## src/rtl/simplerisc_pkg.sv

```systemverilog
// SimpleRisc decode definitions: op5 codes, control-bus bit indices and the
// opcode -> control-bus decode function shared by the decode stage.
package simplerisc_pkg;

    localparam int OPCODE_W = 6;
    localparam int CTRL_W   = 25;

    localparam logic [4:0] OP_ADD = 5'd0;
    localparam logic [4:0] OP_SUB = 5'd1;
    localparam logic [4:0] OP_MUL = 5'd2;
    localparam logic [4:0] OP_DIV = 5'd3;
    localparam logic [4:0] OP_MOD = 5'd4;
    localparam logic [4:0] OP_CMP = 5'd5;
    localparam logic [4:0] OP_AND = 5'd6;
    localparam logic [4:0] OP_OR  = 5'd7;
    localparam logic [4:0] OP_NOT = 5'd8;
    localparam logic [4:0] OP_MOV = 5'd9;
    localparam logic [4:0] OP_LSL = 5'd10;
    localparam logic [4:0] OP_LSR = 5'd11;
    localparam logic [4:0] OP_ASR = 5'd12;
    localparam logic [4:0] OP_NOP = 5'd13;
    localparam logic [4:0] OP_LD  = 5'd14;
    localparam logic [4:0] OP_ST  = 5'd15;
    localparam logic [4:0] OP_BEQ = 5'd16;
    localparam logic [4:0] OP_BGT = 5'd17;
    localparam logic [4:0] OP_B   = 5'd18;
    localparam logic [4:0] OP_CALL = 5'd19;
    localparam logic [4:0] OP_RET = 5'd20;
    localparam logic [4:0] OP_ILL_LO = 5'd21;
    localparam logic [4:0] OP_ILL_HI = 5'd30;
    localparam logic [4:0] OP_HLT = 5'd31;

    localparam int CTRL_MUL     = 2;
    localparam int CTRL_DIV     = 3;
    localparam int CTRL_MOD     = 4;
    localparam int CTRL_IMM     = 20;
    localparam int CTRL_WB      = 21;
    localparam int CTRL_NOP     = 22;
    localparam int CTRL_HLT     = 23;
    localparam int CTRL_ILLEGAL = 24;

    function automatic logic [CTRL_W-1:0] decode_op(input logic [OPCODE_W-1:0] opcode);
        logic [4:0]        op5;
        logic [CTRL_W-1:0] c;
        op5         = opcode[5:1];
        c           = '0;
        c[CTRL_IMM] = opcode[0];
        // nop has no one-hot bit, so ld..ret sit one position below their op5
        if (op5 <= OP_ASR)
            c[op5] = 1'b1;
        else if (op5 >= OP_LD && op5 <= OP_RET)
            c[op5 - 5'd1] = 1'b1;
        c[CTRL_WB]      = !(op5 == OP_CMP || op5 == OP_NOP || op5 == OP_ST || op5[4]);
        c[CTRL_NOP]     = (op5 == OP_NOP);
        c[CTRL_HLT]     = (op5 == OP_HLT);
        c[CTRL_ILLEGAL] = (op5 >= OP_ILL_LO && op5 <= OP_ILL_HI);
        return c;
    endfunction

endpackage

```

## src/rtl/ctrl_decode_comb.sv

```systemverilog
// Pure combinational decode of the instruction's top opcode bits into the
// SimpleRisc control bus.
module ctrl_decode_comb
    import simplerisc_pkg::*;
#(
    parameter int INSTR_W = 32
) (
    input  logic [INSTR_W-1:0] instr,
    output logic [CTRL_W-1:0]  ctrl
);

    assign ctrl = decode_op(instr[INSTR_W-1 -: OPCODE_W]);

endmodule

```

## src/rtl/ctrl_decode_stage.sv

```systemverilog
// Registered SimpleRisc decode stage between IF and OF: valid/ready handshake,
// multi-cycle mul/div/mod countdown, flush and sticky halt.
module ctrl_decode_stage
    import simplerisc_pkg::*;
#(
    parameter int INSTR_W = 32,
    parameter int PC_W    = 32,
    parameter int MUL_CYC = 3,
    parameter int DIV_CYC = 8
) (
    input  logic               clk,
    input  logic               rst_n,
    input  logic               flush,
    input  logic               in_valid,
    output logic               in_ready,
    input  logic [INSTR_W-1:0] in_instr,
    input  logic [PC_W-1:0]    in_pc,
    output logic               out_valid,
    input  logic               out_ready,
    output logic [CTRL_W-1:0]  out_ctrl,
    output logic [INSTR_W-1:0] out_instr,
    output logic [PC_W-1:0]    out_pc,
    output logic               busy,
    output logic               halted
);

    localparam int CYC_MAX = (MUL_CYC > DIV_CYC) ? MUL_CYC : DIV_CYC;
    localparam int CNT_W   = $clog2(CYC_MAX + 1);

    logic [CTRL_W-1:0] dec_ctrl;
    logic [CNT_W-1:0]  cnt;
    logic [CNT_W-1:0]  cnt_load;
    logic              hlt_pend;
    logic              accept;
    logic              transfer;

    ctrl_decode_comb #(.INSTR_W(INSTR_W)) u_decode (
        .instr (in_instr),
        .ctrl  (dec_ctrl)
    );

    always_comb begin
        cnt_load = '0;
        if (dec_ctrl[CTRL_MUL])
            cnt_load = CNT_W'(MUL_CYC - 1);
        else if (dec_ctrl[CTRL_DIV] || dec_ctrl[CTRL_MOD])
            cnt_load = CNT_W'(DIV_CYC - 1);
    end

    assign in_ready = !halted && !hlt_pend && !flush && (cnt == '0) && (!out_valid || out_ready);
    assign accept   = in_valid && in_ready;
    assign transfer = out_valid && out_ready;
    assign busy     = (cnt != '0);

    // NOTE: all state updates use non-blocking assignments so every register
    // samples the pre-edge values of the others, regardless of statement order.
    always_ff @(posedge clk or negedge rst_n) begin
        if (!rst_n) begin
            out_valid <= 1'b0;
            out_ctrl  <= '0;
            out_instr <= '0;
            out_pc    <= '0;
            cnt       <= '0;
            hlt_pend  <= 1'b0;
            halted    <= 1'b0;
        end else begin
            // a hlt leaving the stage counts even if flush arrives the same cycle
            if (transfer && out_ctrl[CTRL_HLT])
                halted <= 1'b1;

            if (flush) begin
                out_valid <= 1'b0;
                cnt       <= '0;
                hlt_pend  <= 1'b0;
            end else if (accept) begin
                out_instr <= in_instr;
                out_pc    <= in_pc;
                out_ctrl  <= dec_ctrl;
                cnt       <= cnt_load;
                out_valid <= (cnt_load == '0);
                hlt_pend  <= dec_ctrl[CTRL_HLT];
            end else begin
                if (transfer) begin
                    out_valid <= 1'b0;
                    if (out_ctrl[CTRL_HLT])
                        hlt_pend <= 1'b0;
                end
                if (cnt != '0) begin
                    cnt <= cnt - CNT_W'(1);
                    if (cnt == CNT_W'(1))
                        out_valid <= 1'b1;
                end
            end
        end
    end

endmodule

```

## config.mk

```make
export PLATFORM = ihp-sg13g2
export DESIGN_NAME = ctrl_decode_stage
export DESIGN_NICKNAME = d
export VERILOG_FILES = /design/src/rtl/simplerisc_pkg.sv /design/src/rtl/ctrl_decode_comb.sv /design/src/rtl/ctrl_decode_stage.sv
export SDC_FILE = /design/constraint.sdc
export NUM_CORES = 1
export LEC_CHECK = 0
export ABC_AREA = 0
export BUFFER_PORTS_ARGS = -buffer_cell sg13g2_buf_4
export CORE_ASPECT_RATIO = 1.1
export CORE_MARGIN = 20
export CORE_UTILIZATION = 50
export CTS_CLUSTER_SIZE = 5
export DETAILED_ROUTE_END_ITERATION = 6
export PLACE_DENSITY_LB_ADDON = 0.25
export SYNTH_ARGS = -nofsm -noshare
export SYNTH_HDL_FRONTEND = slang
export SYNTH_SLANG_ARGS = --single-unit
```

## constraint.sdc

```tcl
create_clock -name clk -period 1.6 [get_ports clk]
set_input_delay 0.24 -clock clk [delete_from_list [all_inputs] [get_ports clk]]
set_output_delay 0.24 -clock clk [all_outputs]
set_load 0.01 [all_outputs]
```

==> results of run 1 <==
## sequential cells by signal, indices dropped and copies added (netlist names)
name,cells
out_instr,31
out_valid,1
cnt,4
halted,1
hlt_pend,1
out_pc,32
out_ctrl,25
## kinds of logic (layout without fill, tap and decap cells)
kind of cell           after synthesis  in the layout  synth area share
AOI/OAI and AO/OA                   34             34            0.0539
and+or+nand+nor                     70             70            0.0913
DFF                                 95             95             0.652
muxes                               64             64             0.163
buffers and inverters               24            227            0.0402
## through the flow
stage | std cells | hold slack [ps]
final | 490 | 102
after global routing | 490 | 62.0
after CTS | 490 | 87.2
after detailed placement | 472 | 280
after global placement | 472 | 277
after floorplan | 287 | 271
## layout by cell type (no fill, tap or decap)
master,instances
buf_2,5
nor4_1,12
nand2b_1,5
mux2_1,64
buf_4,164
buf_1,36
and2_1,1
nand3_1,9
and4_1,1
nand2_1,13
nor2b_1,3
or4_1,2
nor3_1,14
a21oi_1,4
nand3b_1,1
a21o_1,21
nor2_1,5
or2_1,3
dfrbpq_1,95
buf_8,16
o21ai_1,9
inv_1,6
nor3_2,1
## power groups by stage
| stage | Combinational [uW] | Clock, uW | Sequential (uW) |
|---|---|---|---|
| after CTS | 2430 | 1330 | 4800 |
| after global placement | 2390 | 0 | 4800 |
| after detailed placement | 2440 | 0 | 4820 |
| after global routing | 2560 | 1410 | 4870 |
| final | 2390 | 1310 | 4790 |
| after floorplan | 862 | 0 | 4910 |
## metal layers
| layer | wire length [um] | GRT usage | vias to the layer above |
|---|---|---|---|
| Metal1 | - | - | 1511 |
| Metal4 | 94 | 0 | 0 |
| Metal3 | 6330 | 0.120 | 22 |
| Metal5 | 0 | 0 | - |
| Metal2 | 8870 | 0.223 | 1321 |
## path summary, 6_finish.rpt
check,endpoint,slack [ps],depth (start not counted)
min,out_instr[5],100,2
max reg2reg,out_pc[8],150,5
min reg2reg,out_ctrl[0],290,2
max,out_pc[8],150,5
max in group asynchronous,hlt_pend,970,3
min in group asynchronous,out_instr[2],110,1
## critical path, stage by stage, from the launching register on
cell and delay [ps]:
dfrbpq_1 200, or4_1 290, or4_1 340, buf_4 140, buf_1 180, mux2_1 180
## layout make-up
type | instances | area share
Clock buffer | 17 | 0.0394
Multi-Input combinational cell | 168 | 0.221
Clock inverter | 1 | 0.000547
Sequential cell | 95 | 0.468
Inverter | 5 | 0.00274
Timing Repair Buffer | 204 | 0.269
==> run summary, run 1 <==
status - finished, violations left
violated checks - max-fanout violations
combinational power share - 0.281
Post-CTS Hold Buffers - 0
Setup TNS Final - 0 ps
worst-margin pin slew - 232 ps
top-count cell post-synth - dfrbpq_1
worst-path fanout max - 8
Fmax achieved - 0.689 GHz
skew final - 3.14 ps
CTS Sinks - 95
drt first-iter violations - 145
postcts setup bufs - 0
sequential element share of the synthesized area - 0.652
startpoint types - register
post_cts resized - 0
initial antenna violation count - 0
total grt overflow - 0
GPL Wtd Cong - 0.562
final instance area - 0.00995 mm2
first-pass GRT wire length - 23100 um
Detail Route Antenna Nets - 0
Finish-stage setup viols - 0
final wirelength - 15300 um
largest area contributor in the netlist - dfrbpq_1
RSZ-0062 raised after global routing - no
worst path arrival time - 1660 ps
Layout Nets - 560
DP Wirelength - 12900 um
Setup crit end kind - register
Port-buffer cells - 161
MaxCap Viol Count - 0
row count - 32
DR DRC count - 0
Syn Inst Count - 287
WP data required - 1810 ps
CTS tree - done
Total Die Area - 0.0254 mm2
Core Box Area - 0.0138 mm2
Initial Util - 0.519
power density cells - 852 mW/mm2
root buf cell - buf_4
worst hold path class - in2reg
Final Hold Violating Endpoints - 0
IR drop worst, VDD - 0.0204 V
latest clock arrival within the worst-skew pair - 330 ps
Reg area - 0.00465 mm2
Layout Utilization - 0.723
Rel. slew slack - 0.907
H-Tree Depth - 4
number of global-route vias before repair - 3171
DR vias - 2854
CTS Buf Count - 17
Multi-input gate area - 0.00220 mm2
Setup WS pre-CTS - 158 ps
most area-consuming cells after synthesis - dfrbpq_1 (65%), mux2_1 (16%), a21o_1 (3.7%), buf_4 (2.0%), nor4_1 (1.8%)
Die H - 165 um
largest net degree at the start of global routing - 17
Top Ports - 162
post-synthesis average cell area - 24.9 um2
placed cell areas - 0.00955 mm2
R2R Path Start - cnt[0]
Well Taps - 0
Routed wire per std cell - 31.2 um
hold_sp - in_instr[5]
Die Wd - 154 um
Static Leak - 0.340 uW
Tot GR Track Use - 0.0823
Clk pwr share - 0.154
Sw Ratio - 0.208
kind of critical path - reg2reg
Total Power - 8480 uW
Pre-Repair DR Iteration Count - 4
number of synthesized register bits - 95
Mapped Area - 0.00714 mm2
commonest cells in the netlist - dfrbpq_1 (95), mux2_1 (64), a21o_1 (21)
Final Max Tran Viols - 0
clock buffer depth - 2
post-synthesis net count - 356
Seq pwr share - 0.564
post-synth top area share - 0.652
pins over their fanout limit - 1
P&R area growth vs syn - 39.4%
Final WS setup - 148 ps
worst setup path start - cnt[0]
predominant post-synthesis flop cell - dfrbpq_1
ratio of final minimum period to clock period - 0.908
YS warnings - 1
Clock transition at path regs - 30 ps
P_sw - 1760 uW
Distinct cells, synth - 22
Tmin final - 1450 ps
antenna fix cells - 0
layout cell share with drive strength beyond 1 - 0.380
Layout fillers - 540
DR vias/cell - 5.82
Pint - 6720 uW
Note: power is estimated with default switching activity, not from simulation.
==> run 2: changes to the inputs <==
--- a/config.mk
+++ b/config.mk
@@ -15,2 +15,3 @@
 export PLACE_DENSITY_LB_ADDON = 0.25
+export REMOVE_ABC_BUFFERS = 1
 export SYNTH_ARGS = -nofsm -noshare
@@ -18 +19,2 @@
 export SYNTH_SLANG_ARGS = --single-unit
+export TNS_END_PERCENT = 1
==> constraint.sdc (replaced) <==
create_clock -name clk -period 1.6 [get_ports clk]
set_input_delay 0.16 -clock clk [delete_from_list [all_inputs] [get_ports clk]]
set_output_delay 0.16 -clock clk [all_outputs]
set_load 0.01 [all_outputs]
==> run 2 against run 1 <==
  * Die area unchanged
  * Final cell count up 9.2%
  * Clock-buffer cell count unchanged
  * Critical endpoint is now out_pc[23]
  * Wire length up 11%
  * Sequential power about the same
  * Non-clock buffer count up 45
  * Clock power about the same
  * Core utilization up 5.5 points
  * Highest routed layer is now Metal5
  * Flip-flop and latch count unchanged
  * The flow still finishes with violations (max-fanout violations)
  * Register-to-register slack worse by 60 ps
  * Worst setup slack worse by 56 ps
  * Fmax down 3.7%
==> run summary, run 2 (synthesized netlist as in run 1, its figures left out) <==
reg2reg setup slack - 90 ps (was 150 ps)
Initial Util - 0.519 (unchanged)
CTS Buf Count - 17 (unchanged)
worst-margin pin slew - 235 ps (was 232 ps)
Tmin final - 1510 ps (was 1450 ps)
initial antenna violation count - 0 (unchanged)
CTS Sinks - 95 (unchanged)
hold_sp - in_instr[21] (was in_instr[5])
Setup crit end kind - register (unchanged)
critical path's slowest cell - or4_1 (unchanged)
GPL Wtd Cong - 0.569 (was 0.562)
filler-free cell count of the finished design - 535 (was 490)
kind of critical path - reg2reg (unchanged)
number of global-route vias before repair - 3153 (was 3171)
worst-path fanout max - 8 (unchanged)
hold slack - 16.3 ps (was 102 ps)
row count - 32 (unchanged)
worst r2r path cells - 5 (unchanged)
Pre-Repair DR Iteration Count - 4 (unchanged)
total grt overflow - 0 (unchanged)
Layout Nets - 605 (was 560)
layout cell share with drive strength beyond 1 - 0.355 (was 0.380)
largest net degree at the start of global routing - 17 (unchanged)
first-pass GRT wire length - 23100 um (unchanged)
hold path depth - 2 (unchanged)
max FFs per register - 32 (unchanged)
Final Hold Violating Endpoints - 0 (unchanged)
startpoint types - register (unchanged)
CP Depth - 5 (unchanged)
WP data required - 1810 ps (about the same)
Static Leak - 0.307 uW (was 0.340 uW)
root buf cell - buf_4 (unchanged)
worst stage delay on the critical path - 350 ps (was 340 ps)
RSZ-0062 raised after global routing - no (unchanged)
status - finished, violations left (unchanged)
most common cell after layout, fill and taps aside - buf_4 (unchanged)
Fmax achieved - 0.663 GHz (was 0.689 GHz)
placed cell areas - 0.00960 mm2 (was 0.00955 mm2)
hold path endpoint - out_instr[21] (was out_instr[5])
DR vias - 3107 (was 2854)
Core Box Area - 0.0138 mm2 (unchanged)
Tot GR Track Use - 0.0836 (was 0.0823)
H-Tree Depth - 4 (unchanged)
R2R Path Start - cnt[0] (unchanged)
MaxCap Viol Count - 0 (unchanged)
P&R area growth vs syn - 49.9% (was 39.4%)
Rel. slew slack - 0.906 (was 0.907)
drt first-iter violations - 153 (was 145)
Port-buffer cells - 161 (unchanged)
final instance area - 0.0107 mm2 (was 0.00995 mm2)
CTS tree - done (unchanged)
Well Taps - 0 (unchanged)
final wirelength - 16900 um (was 15300 um)
Clock transition at path regs - 40 ps (was 30 ps)
DR vias/cell - 5.81 (was 5.82)
pins over their fanout limit - 1 (unchanged)
Layout Utilization - 0.778 (was 0.723)
placed instance count - 474 (was 472)
Routed wire per std cell - 31.6 um (was 31.2 um)
Total Die Area - 0.0254 mm2 (unchanged)
largest register by flop count - out_pc (unchanged)
biggest regs - out_pc: 32 flops, out_instr: 31 flops, out_ctrl: 25 flops (unchanged)
skew final - 2.78 ps (was 3.14 ps)
Top cell by count, worst path - or4_1 (unchanged)
Die H - 165 um (unchanged)
Critical path buffers and inverters - 2 (unchanged)
Top Ports - 162 (unchanged)
power density cells - 809 mW/mm2 (was 852 mW/mm2)
Worst path top cell family by delay - simple AND/OR/NAND/NOR gates (unchanged)
latest clock arrival within the worst-skew pair - 330 ps (about the same)
worst hold path class - in2reg (unchanged)
violated checks - max-fanout violations (unchanged)
most frequent cells in the layout - buf_4 (167), dfrbpq_1 (95), mux2_1 (64), dlygate4sd3_1 (43), buf_1 (34) (was buf_4 (164), dfrbpq_1 (95), mux2_1 (64), buf_1 (36), a21o_1 (21))
worst path cell trace - or4_1, or4_1, buf_2, buf_1, mux2_1 (was or4_1, or4_1, buf_4, buf_1, mux2_1)
Die Wd - 154 um (unchanged)
DP Wirelength - 13000 um (was 12900 um)
Final Max Tran Viols - 0 (unchanged)
worst path arrival time - 1720 ps (was 1660 ps)
antenna fix cells - 0 (unchanged)
DR DRC count - 0 (unchanged)
ratio of final minimum period to clock period - 0.943 (was 0.908)
clock buffer depth - 2 (unchanged)
Finish-stage setup viols - 0 (unchanged)
Detail Route Antenna Nets - 0 (unchanged)
Layout fillers - 491 (was 540)
r2r endpoint - out_pc[23] (was out_pc[8])
IR drop worst, VDD - 0.0110 V (was 0.0204 V)
run 2: final cells by class:
cell class	count	area [um2]	area share
multi-input combinational	168	2200	0.205
sequential	95	4650	0.435
timing repair buffer	249	3430	0.320
clock buffer	17	392	0.0366
inverter	5	27.2	0.00254
clock inverter	1	5.44	0.000509
run 2: how the worst max path moves through the flow:
| stage | from | endpoint |
|---|---|---|
| after detailed placement | cnt[0] | out_pc[21] |
| after CTS | cnt[0] | out_instr[7] |
| after floorplan | out_valid | out_ctrl[10] |
| after global placement | cnt[0] | out_instr[14] |
| after global routing | cnt[0] | out_instr[7] |
| final | cnt[0] | out_pc[23] |
run 2: per-stage QoR:
stage | setup TNS, ps | setup WS (ps) | total power, uW
floorplan | -63870 | -723 | 5800
global placement | 0 | 197 | 7220
detailed placement | 0 | 99.6 | 7290
CTS | 0 | 76.1 | 8630
global route | 0 | 5.55 | 9020
finish | 0 | 91.3 | 8660
run 2: power breakdown:
| part | internal [uW] | switching, uW |
|---|---|---|
| Clock | 756 | 569 |
| Sequential | 4440 | 357 |
| Combinational | 1600 | 932 |
run 2: timing repair:
action / CTS / global route
setup buffers: 0 / 0
hold endpoints to repair: 3 / 40
gates resized for setup: 0 / 0
hold buffers: 3 / 40
run 2: worst register-to-register path, delay by kind of cell, from the launching register on:
family,cells,stage delay (ps)
simple gates,2,640
buf+inv,2,350
flops,1,210
mux,1,200
run 2: routing by layer:
metal / global-route usage / wire length, um / share of wire
Metal5: 0 / 7 / 0.00041
Metal4: 0 / 172 / 0.010
Metal3: 0.136 / 7460 / 0.44
Metal2: 0.208 / 9270 / 0.55
==> run 3: changes to the inputs <==
Settings changed: CTS_BUF_LIST set to sg13g2_buf_16.
==> run 3 against run 2 <==
  * The flow still finishes with violations (max-fanout violations)
  * Register-to-register slack improved by 30 ps
  * Worst hold slack better by 110 ps
  * Fmax grew 1.8%
  * Critical path depth did not move
==> run summary, run 3 (synthesized netlist as in run 1, its figures left out) <==
final instance area - 0.0104 mm2 (was 0.0107 mm2)
Static Leak - 0.320 uW (was 0.307 uW)
DP Wirelength - 13000 um (unchanged)
Port-buffer cells - 161 (unchanged)
filler-free cell count of the finished design - 492 (was 535)
layout cell share with drive strength beyond 1 - 0.386 (was 0.355)
Post-CTS Hold Buffers - 0 (was 3)
Clock transition at path regs - 20 ps (was 40 ps)
IR drop worst, VDD - 0.0184 V (was 0.0110 V)
final wirelength - 15600 um (was 16900 um)
P&R area growth vs syn - 45.4% (was 49.9%)
Clk pwr share - 0.234 (was 0.153)
worst path arrival time - 1570 ps (was 1720 ps)
Setup WS pre-CTS - 99.6 ps (unchanged)
Routed wire per std cell - 31.8 um (was 31.6 um)
placed cell areas - 0.00960 mm2 (unchanged)
Well Taps - 0 (unchanged)
Final Hold Violating Endpoints - 0 (unchanged)
most frequent cells in the layout - buf_4 (166), dfrbpq_1 (95), mux2_1 (64), buf_1 (34), a21o_1 (21) (was buf_4 (167), dfrbpq_1 (95), mux2_1 (64), dlygate4sd3_1 (43), buf_1 (34))
worst-path fanout max - 8 (unchanged)
pins over their fanout limit - 1 (unchanged)
largest net degree at the start of global routing - 17 (unchanged)
Pint - 7530 uW (was 6800 uW)
DR vias - 2883 (was 3107)
Reg area - 0.00465 mm2 (unchanged)
initial antenna violation count - 0 (unchanged)
WP data required - 1690 ps (was 1810 ps)
hold path endpoint - out_pc[20] (was out_instr[21])
RSZ-0062 raised after global routing - no (unchanged)
Setup crit end kind - register (unchanged)
Tmin final - 1480 ps (was 1510 ps)
Layout Nets - 562 (was 605)
largest register by flop count - out_pc (unchanged)
postcts setup bufs - 0 (unchanged)
ratio of final minimum period to clock period - 0.926 (was 0.943)
drt first-iter violations - 172 (was 153)
DR vias/cell - 5.86 (was 5.81)
hold_sp - in_pc[20] (was in_instr[21])
combinational power share - 0.258 (was 0.293)
worst-margin pin slew - 228 ps (was 235 ps)
Seq pwr share - 0.508 (was 0.554)
CTS Sinks - 95 (unchanged)
CTS tree - done (unchanged)
startpoint types - register (unchanged)
hold slack - 126 ps (was 16.3 ps)
Die Wd - 154 um (unchanged)
Tot GR Track Use - 0.0834 (was 0.0836)
biggest regs - out_pc: 32 flops, out_instr: 31 flops, out_ctrl: 25 flops (unchanged)
antenna fix cells - 0 (unchanged)
reg2reg setup slack - 120 ps (was 90 ps)
worst hold path class - in2reg (unchanged)
violated checks - max-fanout violations (unchanged)
latest clock arrival within the worst-skew pair - 220 ps (was 330 ps)
power density cells - 910 mW/mm2 (was 809 mW/mm2)
skew final - 19.8 ps (was 2.78 ps)
MaxCap Viol Count - 0 (unchanged)
post_cts resized - 0 (unchanged)
first-pass GRT wire length - 23100 um (about the same)
Pre-Repair DR Iteration Count - 4 (unchanged)
Rel. slew slack - 0.909 (was 0.906)
worst setup path start - cnt[0] (unchanged)
Multi-input gate area - 0.00220 mm2 (unchanged)
P_sw - 1910 uW (was 1860 uW)
kind of critical path - reg2reg (unchanged)
Setup TNS Final - 0 ps (unchanged)
R2R Path Start - cnt[0] (unchanged)
CTS Buf Count - 17 (unchanged)
GPL Wtd Cong - 0.569 (unchanged)
placed instance count - 474 (unchanged)
row count - 32 (unchanged)
Finish-stage setup viols - 0 (unchanged)
Total Die Area - 0.0254 mm2 (unchanged)
DR DRC count - 0 (unchanged)
Sw Ratio - 0.203 (was 0.215)
max FFs per register - 32 (unchanged)
Die H - 165 um (unchanged)
number of global-route vias before repair - 3131 (was 3153)
Final WS setup - 118 ps (was 91.3 ps)
total grt overflow - 0 (unchanged)
Final Max Tran Viols - 0 (unchanged)
Detail Route Antenna Nets - 0 (unchanged)
hold path depth - 2 (unchanged)
Initial Util - 0.519 (unchanged)
most common cell after layout, fill and taps aside - buf_4 (unchanged)
r2r endpoint - out_instr[7] (was out_pc[23])
Top Ports - 162 (unchanged)
H-Tree Depth - 4 (unchanged)
root buf cell - buf_16 (was buf_4)
status - finished, violations left (unchanged)
clock buffer depth - 2 (unchanged)
Core Box Area - 0.0138 mm2 (unchanged)
worst r2r path cells - 5 (unchanged)
Fmax achieved - 0.675 GHz (was 0.663 GHz)
Layout fillers - 529 (was 491)
[run 3: worst max path at each step]
stage	cells after the start	to	slack [ps]
finish	5	out_instr[7]	120
global route	5	out_instr[7]	9
CTS	5	out_instr[7]	80
detailed placement	5	out_pc[21]	100
global placement	5	out_instr[14]	200
floorplan	4	out_ctrl[10]	-720
[run 3: worst max-delay path, stage by stage, from the launching register on]
cell and delay [ps]:
dfrbpq_1 200, or4_1 290, or4_1 350, buf_2 170, buf_1 180, mux2_1 170
[run 3: layer usage]
metal / routed length [um] / track usage
Metal2: 8440 / 0.210
Metal5: 0 / 0
Metal3: 7120 / 0.134
Metal4: 78 / 0
[run 3: area by class of cell]
cell class	instances	share of cell area
clock buffers	17	0.0743
clock inverters	1	0.000524
inverters	5	0.00262
multi-input cells	168	0.212
flip-flops and latches	95	0.448
repair buffers	206	0.263
[run 3: stage by stage]
stage | util | total power (uW)
after floorplan | - | 5800
after global placement | 0.698 | 7220
after detailed placement | 0.698 | 7290
after CTS | 0.754 | 9530
after global routing | 0.754 | 9800
final | 0.754 | 9440
[run 3: power by group through the flow]
| stage | registers (uW) | clock network (uW) | logic, uW |
|---|---|---|---|
| floorplan | 4910 | 0 | 890 |
| global placement | 4800 | 0 | 2420 |
| detailed placement | 4820 | 0 | 2470 |
| CTS | 4810 | 2230 | 2490 |
| global route | 4870 | 2320 | 2620 |
| finish | 4800 | 2210 | 2440 |
